[config.mk]
export PLATFORM = ihp-sg13g2
export DESIGN_NAME = timer_multi
export DESIGN_NICKNAME = d
export VERILOG_FILES = /design/src/rtl/timer_multi.sv
export SDC_FILE = /design/constraint.sdc
export NUM_CORES = 1
export LEC_CHECK = 0
export BUFFER_PORTS_ARGS = -buffer_cell sg13g2_buf_4
export CORE_ASPECT_RATIO = 1.4
export CORE_MARGIN = 20
export CORE_UTILIZATION = 37
export CTS_BUF_LIST = sg13g2_buf_8
export DETAILED_ROUTE_END_ITERATION = 8
export HOLD_SLACK_MARGIN = 0.05
export PLACE_DENSITY_LB_ADDON = 0.12
export SLEW_MARGIN = 20
export SYNTH_ARGS = -nofsm -noshare
export SYNTH_HDL_FRONTEND = slang
export SYNTH_SLANG_ARGS = --single-unit
[constraint.sdc]
create_clock -name clk -period 1.45 [get_ports clk]
set_clock_uncertainty 0.1 [all_clocks]
set_input_delay 0.0725 -clock clk [delete_from_list [all_inputs] [get_ports clk]]
set_output_delay 0.0725 -clock clk [all_outputs]
set_load 0.005 [all_outputs]
[src/rtl/timer_multi.sv]
// rtl/timer_multi.sv - multi-channel timer with shared prescaler, W1C status, bus slave
module timer_multi #(
   parameter int NUM_CH  = 4,
   parameter int CNT_W   = 32,
   parameter int PRESC_W = 16,
   parameter int ADDR_W  = 5
) (
   input  logic              clk,
   input  logic              reset,
   input  logic              cs_,
   input  logic              as_,
   input  logic              rw,
   input  logic [ADDR_W-1:0] addr,
   input  logic [31:0]       wr_data,
   output logic [31:0]       rd_data,
   output logic              rdy_,
   output logic              irq
);
   localparam int SLOT_W = ADDR_W - 2;
   localparam logic [SLOT_W-1:0] STAT_SLOT = SLOT_W'(NUM_CH);

   logic [NUM_CH-1:0]  start_q, start_d, mode_q, mode_d, ie_q, ie_d;
   logic [NUM_CH-1:0]  status_q, status_d, expire;
   logic [CNT_W-1:0]   expr_q [NUM_CH];
   logic [CNT_W-1:0]   expr_d [NUM_CH];
   logic [CNT_W-1:0]   cnt_q  [NUM_CH];
   logic [CNT_W-1:0]   cnt_d  [NUM_CH];
   logic [PRESC_W-1:0] presc_q, presc_d, pcnt_q, pcnt_d;
   logic [31:0]        rd_data_q, rd_data_d;
   logic               rdy_q, rdy_d, irq_q, irq_d;
   logic               access, wr_en, rd_en, tick;
   logic [SLOT_W-1:0]  slot;
   logic [1:0]         reg_sel;

   assign access  = !cs_ && !as_;
   assign wr_en   = access && !rw;
   assign rd_en   = access && rw;
   assign slot    = addr[ADDR_W-1:2];
   assign reg_sel = addr[1:0];
   assign tick    = (pcnt_q == presc_q);

   // Free-running prescaler; a PRESC write restarts the phase from zero.
   always_comb begin
      presc_d = presc_q;
      pcnt_d  = tick ? '0 : pcnt_q + PRESC_W'(1);
      if (wr_en && slot == STAT_SLOT && reg_sel == 2'd1) begin
         presc_d = wr_data[PRESC_W-1:0];
         pcnt_d  = '0;
      end
   end

   always_comb begin
      start_d  = start_q;
      mode_d   = mode_q;
      ie_d     = ie_q;
      status_d = status_q;
      expire   = '0;
      for (int i = 0; i < NUM_CH; i++) begin
         expr_d[i] = expr_q[i];
         cnt_d[i]  = cnt_q[i];
         if (wr_en && slot == SLOT_W'(i) && reg_sel == 2'd2) begin
            cnt_d[i] = wr_data[CNT_W-1:0];
         end else if (start_q[i] && tick && cnt_q[i] == expr_q[i]) begin
            expire[i] = 1'b1;
            cnt_d[i]  = '0;
            if (!mode_q[i]) start_d[i] = 1'b0;
         end else if (start_q[i] && tick) begin
            cnt_d[i] = cnt_q[i] + CNT_W'(1);
         end
         // Bus CTRL write overrides the one-shot auto-clear above.
         if (wr_en && slot == SLOT_W'(i) && reg_sel == 2'd0) begin
            ie_d[i]    = wr_data[2];
            mode_d[i]  = wr_data[1];
            start_d[i] = wr_data[0];
         end
         if (wr_en && slot == SLOT_W'(i) && reg_sel == 2'd1) begin
            expr_d[i] = wr_data[CNT_W-1:0];
         end
      end
      if (wr_en && slot == STAT_SLOT && reg_sel == 2'd0) begin
         status_d = status_q & ~wr_data[NUM_CH-1:0];
      end
      status_d = status_d | expire;
      irq_d    = |(status_d & ie_d);
   end

   always_comb begin
      rd_data_d = '0;
      rdy_d     = !access;
      if (rd_en) begin
         for (int i = 0; i < NUM_CH; i++) begin
            if (slot == SLOT_W'(i)) begin
               case (reg_sel)
                  2'd0:    rd_data_d = {29'd0, ie_q[i], mode_q[i], start_q[i]};
                  2'd1:    rd_data_d = 32'(expr_q[i]);
                  2'd2:    rd_data_d = 32'(cnt_q[i]);
                  default: rd_data_d = '0;
               endcase
            end
         end
         if (slot == STAT_SLOT) begin
            case (reg_sel)
               2'd0:    rd_data_d = 32'(status_q);
               2'd1:    rd_data_d = 32'(presc_q);
               default: rd_data_d = '0;
            endcase
         end
      end
   end

   always_ff @(posedge clk or negedge reset) begin
      if (!reset) begin
         start_q   <= '0;
         mode_q    <= '0;
         ie_q      <= '0;
         status_q  <= '0;
         expr_q    <= '{default: '0};
         cnt_q     <= '{default: '0};
         presc_q   <= '0;
         pcnt_q    <= '0;
         rd_data_q <= '0;
         rdy_q     <= 1'b1;
         irq_q     <= 1'b0;
      end else begin
         start_q   <= start_d;
         mode_q    <= mode_d;
         ie_q      <= ie_d;
         status_q  <= status_d;
         expr_q    <= expr_d;
         cnt_q     <= cnt_d;
         presc_q   <= presc_d;
         pcnt_q    <= pcnt_d;
         rd_data_q <= rd_data_d;
         rdy_q     <= rdy_d;
         irq_q     <= irq_d;
      end
   end

   assign rd_data = rd_data_q;
   assign rdy_    = rdy_q;
   assign irq     = irq_q;
endmodule

==> flow_metrics.py, run 1 <==
metrics = {
    "run_status": {
        "outcome": "finished, violations left",
        "violations": "setup timing",
    },
    "worst_setup_path": {
        "regToRegSetupSlack_ns": -0.34,
        "cp-end-kind": "flip-flop",
        "cp.required_ns": 1.53,
        "r2r_end": "irq$_DFF_PN0_",
        "rr_startpoint": "expr_q[117]$_DFFE_PN0P_",
        "cp-start-kind": "flip-flop",
        "reg2reg_depth": 7,
        "crit_fanout": 2,
        "arrival_ns": 1.87,
        "worst-setup-path-type": "flip-flop to flip-flop",
    },
    "routing": {
        "postRouteAntennaNets": 0,
        "drc": 0,
        "wl_metal2_um": 69800,
        "drt-wirelength-per-cell_um": 40.9,
        "metal3_length_um": 58800,
        "wl_um": 144000,
        "firstDrtPassIters": 5,
        "vias": 24500,
        "vias_per_cell": 6.97,
        "initialDrtViolationCount": 1966,
        "dr_wl_metal4_um": 14800,
    },
    "timing": {
        "timing.final.crit_share": 1.23,
        "final-max-slew-violation-count": 0,
        "grt_setup_unrepaired": "true",
        "hold_violations": 0,
        "period_minus_slack_ns": 1.79,
        "setup_viol": 138,
        "timing.hold.ws_ns": 0.115,
        "setup_slack_ns": -0.341,
        "slew_headroom": 0.820,
        "fmax_ghz": 0.558,
        "max_slew.worst_pin.slew_ns": 0.452,
        "drv_fanout": 0,
    },
    "die": {
        "rows": 102,
        "initial_core_util": 0.377,
        "die_w_um": 320,
        "core_sq_um": 108000,
        "die_h_um": 432,
        "tap_cells": 0,
        "die_area_sq_um": 138000,
        "pin_count": 76,
    },
    "clock_tree": {
        "clock-sinks": 338,
        "cts_tree": "done",
        "cts_buffer_depth": 3,
        "clk_latency_ns": 0.34,
        "clk_pin_slew_worst_paths_ns": 0.03,
        "numCtsBuffers": 52,
        "cts-htree-levels": 3,
        "root_buffer": "buf_8",
    },
    "synth": {
        "yosysWarningCount": 1,
        "synth-seq-area-share": 0.408,
        "synthTopCellsByArea": "dfrbpq_1, a22oi_1, mux2_1",
        "synth_largest_area_cell": "dfrbpq_1",
        "yosysTopAreaCellShare": 0.408,
        "syn_inst": 2701,
        "syn_area_per_cell_sq_um": 15.0,
        "synthesis.nets": 2743,
        "synth_ff_type": "dfrbpq_1",
        "synthDistinctLibCells": 35,
        "ys_seq_elements": 338,
        "yosysMostFrequentCell": "dfrbpq_1",
        "netlist_area_sq_um": 40600,
        "synth_commonest_cells": "dfrbpq_1, nor2_1, a22oi_1",
    },
    "global_route": {
        "grt_overflow": 0,
        "grt_pass1_wl_um": 201000,
        "grt_pass1_vias": 23600,
        "grt_util_all_layers": 0.134,
        "antenna_found_initial": 0,
        "grt_max_degree": 9,
    },
    "hold_path": {
        "min-delay-start": "rw",
        "hold_path.class": "input pin to flip-flop",
        "whs_path_depth": 5,
        "min_to": "rd_data[19]$_DFF_PN0_",
    },
    "power_and_ir_drop": {
        "p_leak_nw": 3820,
        "max-vdd-ir-drop_uv": 13700,
        "power_density_nw_per_um2": 473,
    },
    "placement": {
        "dp_hpwl_um": 116000,
        "port_buffers": 75,
        "pre_cts_slack_ns": -0.488,
        "placed_cell_area_sq_um": 47000,
        "gp_congestion": 0.563,
    },
    "layout": {
        "drive_gt1_frac": 0.190,
        "diodes": 0,
        "nets": 3548,
        "area_delta_synth_final_pct": 28.3,
        "final_area_sq_um": 52000,
        "fill_cells": 6414,
    },
    "job": {
        "max-cap-violations": 0,
    },
}
## routing by layer
| metal | vias up | share of wire | GRT usage |
|---|---|---|---|
| Metal1 | 11400 | - | - |
| Metal2 | 11700 | 0.49 | 0.333 |
| Metal3 | 1344 | 0.41 | 0.194 |
| Metal4 | 29 | 0.10 | 0.0252 |
| Metal5 | - | 0.0013 | 0 |
## through the flow
stage          TNS, ns  cells   util  power [W]
3_5_place_dp    -52.07   3342  0.437     0.0182
6_report        -28.93   3513  0.483     0.0246
4_1_cts         -28.41   3491  0.479     0.0243
5_1_grt         -42.71   3513  0.483     0.0254
3_3_place_gp    -48.57   3342  0.437     0.0182
2_1_floorplan  -0.0101   2701      -     0.0164
## cells by family (layout without fill, tap and decap cells)
kind of cell	after synthesis	in the layout	synth area share
AOI/OAI and AO/OA	518	518	0.129
xor gates and xnor gates	159	159	0.0569
buffers and inverters	481	1293	0.105
DFF	338	338	0.408
muxes	132	132	0.0591
and+or+nand+nor	1073	1073	0.242
## state kept, by name (all words and copies together) (netlist names)
name / count
pcnt_q: 16
presc_q: 16
ie_q: 4
irq: 1
cnt_q: 128
rdy_: 1
rd_data: 32
start_q: 4
expr_q: 128
mode_q: 4
status_q: 4
## power breakdown
group	internal (W)	switching, W
clock network	0.00295	0.00268
registers	0.0133	0.000352
logic	0.00244	0.00287
total	0.0187	0.00590
## cell type report
cell class	count	area, sq um	share of cell area
Inverter	75	412	0.00792
Clock buffer	58	1370	0.0263
Multi-Input combinational cell	1882	20500	0.394
Timing Repair Buffer	1157	13100	0.252
Sequential cell	338	16600	0.319
Clock inverter	3	16.3	0.000314
## worst max path at each step
| stage | from | end | cells after the start |
|---|---|---|---|
| floorplan | cnt_q[97]$_DFFE_PN0P_ | cnt_q[118]$_DFFE_PN0P_ | 8 |
| global placement | cnt_q[102]$_DFFE_PN0P_ | irq$_DFF_PN0_ | 8 |
| detailed placement | expr_q[102]$_DFFE_PN0P_ | irq$_DFF_PN0_ | 8 |
| CTS | cnt_q[102]$_DFFE_PN0P_ | irq$_DFF_PN0_ | 7 |
| global route | cnt_q[102]$_DFFE_PN0P_ | irq$_DFF_PN0_ | 7 |
| finish | expr_q[117]$_DFFE_PN0P_ | irq$_DFF_PN0_ | 7 |
## critical path, cell delays in order, from the launching register on
cell and delay, ns:
dfrbpq_1 0.21, xor2_1 0.14, nor4_1 0.21, nand4_1 0.28, nor4_2 0.31, buf_8 0.15
a22oi_1 0.10, nand4_1 0.13
## timing repair
item                                    CTS  global route
hold buffers                             39             0
endpoints found under the hold margin   240             0
pin swaps                               241           120
endpoints found under the setup margin  142           163
setup buffers                            54            31
resized for setup                       235            77
## cells in the final DEF, fill, tap and decap left out, types with 4 or more instances in the layout
| master | instances |
|---|---|
| a21oi_1 | 89 |
| or2_1 | 4 |
| buf_2 | 199 |
| a21o_1 | 33 |
| nand2_2 | 9 |
| nor4_2 | 65 |
| and3_1 | 14 |
| nor3_2 | 7 |
| or3_1 | 5 |
| xor2_1 | 58 |
| a21oi_2 | 15 |
| nor3_1 | 37 |
| dfrbpq_1 | 316 |
| nand4_1 | 113 |
| buf_4 | 133 |
| a221oi_1 | 6 |
| or4_1 | 7 |
| nand3_1 | 202 |
| dfrbpq_2 | 22 |
| and2_1 | 91 |
| nand2b_1 | 8 |
| buf_16 | 29 |
| xnor2_1 | 101 |
| inv_1 | 76 |
| nor2_2 | 5 |
| nor2b_1 | 9 |
| dlygate4sd3_1 | 39 |
| nor4_1 | 54 |
| a22oi_1 | 221 |
| buf_1 | 638 |
| and4_1 | 24 |
| o21ai_1 | 154 |
| buf_8 | 177 |
| mux2_1 | 132 |
| nor2_1 | 239 |
| nand3b_1 | 6 |
| nand2_1 | 171 |
Power figures use the tool's default switching activity.
==> run 2, diff against run 1 <==
--- a/config.mk
+++ b/config.mk
@@ -7,7 +7,6 @@
 export LEC_CHECK = 0
 export BUFFER_PORTS_ARGS = -buffer_cell sg13g2_buf_4
 export CORE_ASPECT_RATIO = 1.4
-export CORE_MARGIN = 20
 export CORE_UTILIZATION = 37
 export CTS_BUF_LIST = sg13g2_buf_8
 export DETAILED_ROUTE_END_ITERATION = 8
==> constraint.sdc (replaced) <==
create_clock -name clk -period 2.1 [get_ports clk]
set_clock_uncertainty 0.1 [all_clocks]
set_input_delay 0.105 -clock clk [delete_from_list [all_inputs] [get_ports clk]]
set_output_delay 0.105 -clock clk [all_outputs]
set_load 0.005 [all_outputs]
==> run 2 against run 1 <==
Net effect: the flow now finishes without violations; cell count is 16% lower; non-clock buffer count shrank 571; via count is 9.3% lower; power is 35% lower; register-to-register slack gained 0.44 ns; die area fell by 2.7%; clock-buffer cell count down 1; critical path depth is 1 higher; routed wire length fell by 7.8%; critical endpoint is now expr_q[123]$_DFFE_PN0P_.
==> flow_metrics.py, run 2 (synthesis results as in run 1) <==
metrics = {
    "run_status": {
        "outcome": "complete, no violations",
    },
    "routing": {
        "drt-wirelength-per-cell_um": 45.0,
        "dr_wl_metal4_um": 11500,
        "initialDrtViolationCount": 2044,
        "firstDrtPassIters": 5,
        "drc": 0,
        "wl_um": 132000,
        "vias": 22200,
        "postRouteAntennaNets": 0,
        "wl_metal2_um": 65000,
        "vias_per_cell": 7.55,
        "metal3_length_um": 55800,
    },
    "worst_setup_path": {
        "r2r_end": "cnt_q[40]$_DFFE_PN0P_",
        "path_buf_inv": 5,
        "path_common_cell": "buf_1",
        "arrival_ns": 2.20,
        "crit_fanout": 8,
        "path_depth": 8,
        "critPathTopFamily": "simple AND/OR/NAND/NOR gates",
        "cp-end-kind": "flip-flop",
        "cp.required_ns": 2.21,
        "crit_path_top_delay_cell": "nand3_1",
        "cp-start-kind": "input pin",
        "worst-setup-path-type": "input pin to flip-flop",
        "slowest_delay_ns": 0.57,
        "reg2reg_depth": 10,
        "rr_startpoint": "presc_q[13]$_DFFE_PN0P_",
        "crit_path_cell_trace": "dlygate4sd3_1 -> buf_4 -> buf_1 -> nor3_1 -> nand3_1 -> buf_1 -> buf_1 -> mux2_1",
        "regToRegSetupSlack_ns": 0.10,
    },
    "placement": {
        "port_buffers": 75,
        "dp_hpwl_um": 107000,
        "gp_congestion": 0.569,
    },
    "clock_tree": {
        "cts-htree-levels": 3,
        "clock-sinks": 338,
        "cts_buffer_depth": 3,
        "numCtsBuffers": 52,
        "root_buffer": "buf_8",
        "clk_pin_slew_worst_paths_ns": 0.03,
        "cts_tree": "done",
        "clk_latency_ns": 0.34,
    },
    "hold_path": {
        "min_to": "presc_q[15]$_DFFE_PN0P_",
        "whs_path_depth": 4,
        "hold_path.class": "input pin to flip-flop",
        "min-delay-start": "rw",
    },
    "timing": {
        "drv_fanout": 0,
        "finalSetupTns_ns": 0,
        "max_slew.worst_pin.slew_ns": 0.523,
        "timing.hold.ws_ns": 0.100,
        "final-max-slew-violation-count": 0,
        "hold_violations": 0,
        "slew_headroom": 0.791,
        "setup_viol": 0,
        "timing.final.crit_share": 0.994,
        "period_minus_slack_ns": 2.09,
        "fmax_ghz": 0.479,
    },
    "layout": {
        "final_common_cell": "buf_1",
        "diodes": 0,
        "drive_gt1_frac": 0.0751,
        "area_delta_synth_final_pct": 7.32,
        "nets": 2977,
        "final_cell_mix": "buf_1, dfrbpq_1, nor2_1",
    },
    "job": {
        "max-cap-violations": 0,
    },
    "power_and_ir_drop": {
        "power_density_nw_per_um2": 367,
        "p_leak_nw": 4260,
        "max-vdd-ir-drop_uv": 6750,
    },
    "global_route": {
        "grt_overflow": 0,
        "antenna_found_initial": 2,
        "grt_util_all_layers": 0.126,
        "grt_pass1_vias": 21700,
        "grt_max_degree": 9,
        "grt_pass1_wl_um": 185000,
    },
    "die": {
        "initial_core_util": 0.373,
        "die_h_um": 427,
        "tap_cells": 0,
        "die_area_sq_um": 134000,
        "rows": 103,
        "pin_count": 76,
        "core_sq_um": 109000,
        "die_w_um": 315,
    },
}
## run 2: area by class of cell
| type | instances | area, sq um |
|---|---|---|
| clock buffers | 57 | 1340 |
| clock inverters | 3 | 21.8 |
| fillers | 6930 | 65200 |
| inverters | 75 | 410 |
| multi-input cells | 1882 | 19800 |
| flip-flops and latches | 338 | 16600 |
| repair buffers | 586 | 5420 |
## run 2: routing by layer
layer	vias up	track usage	share of wire
Metal5	-	0	0.0015
Metal4	17	0.0145	0.087
Metal3	1098	0.191	0.42
Metal2	10900	0.312	0.49
Metal1	10200	-	-
## run 2: repair_timing
| action | in CTS | in global routing |
|---|---|---|
| endpoints found under the setup margin | 0 | 38 |
| setup buffers | 0 | 5 |
| hold buffers | 37 | 0 |
| hold endpoints to repair | 198 | 0 |
| gates resized for setup | 0 | 2 |
## run 2: worst max path at each step
stage                                        from                       to  slack (ns)
final                                     addr[2]  expr_q[123]$_DFFE_PN0P_        0.01
after global routing      presc_q[13]$_DFFE_PN0P_    cnt_q[40]$_DFFE_PN0P_      -0.008
after CTS                     pcnt_q[2]$_DFF_PN0_   cnt_q[122]$_DFFE_PN0P_        0.01
after detailed placement      pcnt_q[2]$_DFF_PN0_   cnt_q[122]$_DFFE_PN0P_        0.02
after global placement        pcnt_q[1]$_DFF_PN0_   cnt_q[122]$_DFFE_PN0P_       -0.06
after floorplan            cnt_q[100]$_DFFE_PN0P_   cnt_q[118]$_DFFE_PN0P_        0.60
## run 2: worst register-to-register path, stage by stage (launching register included)
cell	delay, ns
dfrbpq_1	0.24
xor2_1	0.13
nor4_1	0.25
nand4_1	0.16
buf_2	0.12
buf_2	0.13
buf_1	0.20
nor3_2	0.14
buf_1	0.18
nand4_1	0.16
nand3_1	0.07
## run 2: power breakdown
part | total, W | switching (W) | internal, W
Clock | 0.00383 | 0.00182 | 0.00201
Sequential | 0.00960 | 0.000433 | 0.00917
Combinational | 0.00255 | 0.00155 | 0.00100
Total | 0.0160 | 0.00380 | 0.0122
## run 2: through the flow
stage                     cells  power [W]  area [sq um]   util  setup WS [ns]
after floorplan            2701     0.0113         40600      -          0.605
after global placement     2839     0.0121         41500  0.382        -0.0591
after detailed placement   2839     0.0121         41500  0.382         0.0206
after CTS                  2936     0.0159         43500  0.400         0.0104
after global routing       2941     0.0165         43500  0.400       -0.00767
final                      2941     0.0160         43500  0.400         0.0130
==> run 3, diff against run 2 <==
--- a/config.mk
+++ b/config.mk
@@ -11,7 +11,7 @@
 export CTS_BUF_LIST = sg13g2_buf_8
 export DETAILED_ROUTE_END_ITERATION = 8
 export HOLD_SLACK_MARGIN = 0.05
-export PLACE_DENSITY_LB_ADDON = 0.12
+export PLACE_DENSITY = 0.61
 export SLEW_MARGIN = 20
 export SYNTH_ARGS = -nofsm -noshare
 export SYNTH_HDL_FRONTEND = slang
==> constraint.sdc (replaced) <==
create_clock -name clk -period 2.1 [get_ports clk]
set_clock_uncertainty 0.1 [all_clocks]
set_input_delay 0.105 -clock clk [delete_from_list [all_inputs] [get_ports clk]]
set_output_delay 0.105 -clock clk [all_outputs]
set_load 0.01 [all_outputs]
==> run 3 against run 2 <==
Net effect: worst hold slack got worse by 0.0039 ns; highest routed layer unchanged; via count grew 4.2%; global-route usage decreased by 0.43 points; sequential share of layout area rose by 0.24 points; critical endpoint is now cnt_q[52]$_DFFE_PN0P_; cell area shrank 0.63%; cell count down 0.95%.
==> flow_metrics.py, run 3 (synthesis results as in run 1) <==
metrics = {
    "run_status": {
        "outcome": "complete, no violations",
    },
    "die": {
        "pin_count": 76,
        "core_sq_um": 109000,
        "initial_core_util": 0.373,
        "die_h_um": 427,
        "rows": 103,
        "die_area_sq_um": 134000,
        "die_w_um": 315,
        "tap_cells": 0,
    },
    "placement": {
        "gp_congestion": 0.595,
        "place_inst": 2819,
        "dp_hpwl_um": 102000,
        "port_buffers": 75,
        "pre_cts_slack_ns": 0.0307,
    },
    "timing": {
        "hold_violations": 0,
        "grt_setup_unrepaired": "false",
        "finalSetupTns_ns": 0,
        "setup_slack_ns": 0.115,
        "fmax_ghz": 0.504,
        "period_minus_slack_ns": 1.99,
        "max_slew.worst_pin.slew_ns": 0.455,
        "setup_viol": 0,
        "slew_headroom": 0.819,
        "final-max-slew-violation-count": 0,
        "timing.final.crit_share": 0.945,
        "drv_fanout": 0,
    },
    "layout": {
        "stdcell_count": 2913,
        "nets": 2951,
        "post-route-util": 0.398,
        "final_common_cell": "buf_1",
        "final_cell_mix": "buf_1, dfrbpq_1, nor2_1",
        "multi_input_area_sq_um": 19800,
        "area_delta_synth_final_pct": 6.65,
        "diodes": 0,
        "register_area_sq_um": 16600,
        "fill_cells": 6828,
        "drive_gt1_frac": 0.0693,
    },
    "clock_tree": {
        "numCtsBuffers": 52,
        "clk_pin_slew_worst_paths_ns": 0.04,
        "cts_buffer_depth": 3,
        "cts_tree": "done",
        "clk_latency_ns": 0.32,
        "cts-htree-levels": 3,
        "cts_setup_buffers": 0,
        "root_buffer": "buf_8",
        "clock-sinks": 338,
    },
    "routing": {
        "wl_um": 128000,
        "drt-wirelength-per-cell_um": 44.0,
        "firstDrtPassIters": 5,
        "postRouteAntennaNets": 0,
        "drc": 0,
        "vias_per_cell": 7.94,
        "initialDrtViolationCount": 2583,
        "vias": 23100,
    },
    "worst_setup_path": {
        "rr_startpoint": "cnt_q[37]$_DFFE_PN0P_",
        "crit_fanout": 8,
        "cp-end-kind": "flip-flop",
        "worst-setup-path-type": "flip-flop to flip-flop",
        "regToRegSetupSlack_ns": 0.11,
        "reg2reg_depth": 6,
        "arrival_ns": 2.08,
        "cp-start-kind": "flip-flop",
        "crit_path_end": "cnt_q[52]$_DFFE_PN0P_",
        "critical_path.startpoint": "cnt_q[37]$_DFFE_PN0P_",
        "r2r_end": "cnt_q[52]$_DFFE_PN0P_",
        "cp.required_ns": 2.19,
    },
    "global_route": {
        "grt_max_degree": 9,
        "grt_overflow": 0,
        "grt_pass1_wl_um": 182000,
        "antenna_found_initial": 2,
        "grt_util_all_layers": 0.122,
        "grt_pass1_vias": 21500,
    },
    "job": {
        "max-cap-violations": 0,
    },
    "power_and_ir_drop": {
        "max-vdd-ir-drop_uv": 8220,
        "power_density_nw_per_um2": 368,
        "p_total_w": 0.0159,
        "p_leak_nw": 4290,
    },
    "hold_path": {
        "hold_path.class": "input pin to flip-flop",
    },
}
## run 3: changes by cell type in the layout (fill, tap and decap cells not counted), sizes merged
cell	delta
buf	-25
inv	-2
dlygate4sd3	-1
## run 3: area by class of cell
cell class	instances	area share
repair buffers	560	0.118
clock inverters	1	0.000419
flip-flops and latches	338	0.383
inverters	75	0.00948
multi-input cells	1882	0.458
clock buffers	57	0.0311
## run 3: metrics by stage
step / cell area [sq um] / hold WS (ns)
2_1_floorplan: 40600 / 0.102
3_3_place_gp: 41200 / 0.176
3_5_place_dp: 41300 / 0.180
4_1_cts: 43200 / 0.0675
5_1_grt: 43300 / 0.0795
6_report: 43300 / 0.0964
## run 3: power by group
| part | switching [W] | internal (W) |
|---|---|---|
| sequential | 0.000478 | 0.00917 |
| combinational | 0.00150 | 0.000988 |
| clock | 0.00177 | 0.00201 |
| total | 0.00375 | 0.0122 |
## run 3: critical path, stage by stage, from the launching register on
cell,delay [ns]
dfrbpq_1,0.32
nand3_1,0.24
nor4_1,0.36
nand4_1,0.37
nor4_1,0.27
nand3_1,0.14
nand3_1,0.07
## run 3: routing by layer
layer | track usage | share of wire | vias to the layer above | routed length, um
Metal2 | 0.302 | 0.45 | 11100 | 58300
Metal1 | - | - | 10200 | -
Metal5 | 0.000438 | 0.0037 | - | 470
Metal4 | 0.0328 | 0.15 | 54 | 19300
Metal3 | 0.168 | 0.39 | 1843 | 50100
## run 3: worst min-delay path by stage
stage	start	end	cells past startpoint	slack, ns
after floorplan	reset	cnt_q[0]$_DFFE_PN0P_	0	0.10
after global placement	as_	rdy_$_DFF_PN1_	2	0.18
after detailed placement	cs_	rdy_$_DFF_PN1_	2	0.18
after CTS	reset	expr_q[8]$_DFFE_PN0P_	2	0.07
after global routing	as_	rd_data[9]$_DFF_PN0_	4	0.08
final	as_	rd_data[9]$_DFF_PN0_	4	0.1
## run 3: what timing repair did
item | 4_1_cts | 5_1_grt
endpoints found under the hold margin | 189 | 1
resized for setup | 0 | 5
hold buffers | 35 | 1
endpoints found under the setup margin | 0 | 12
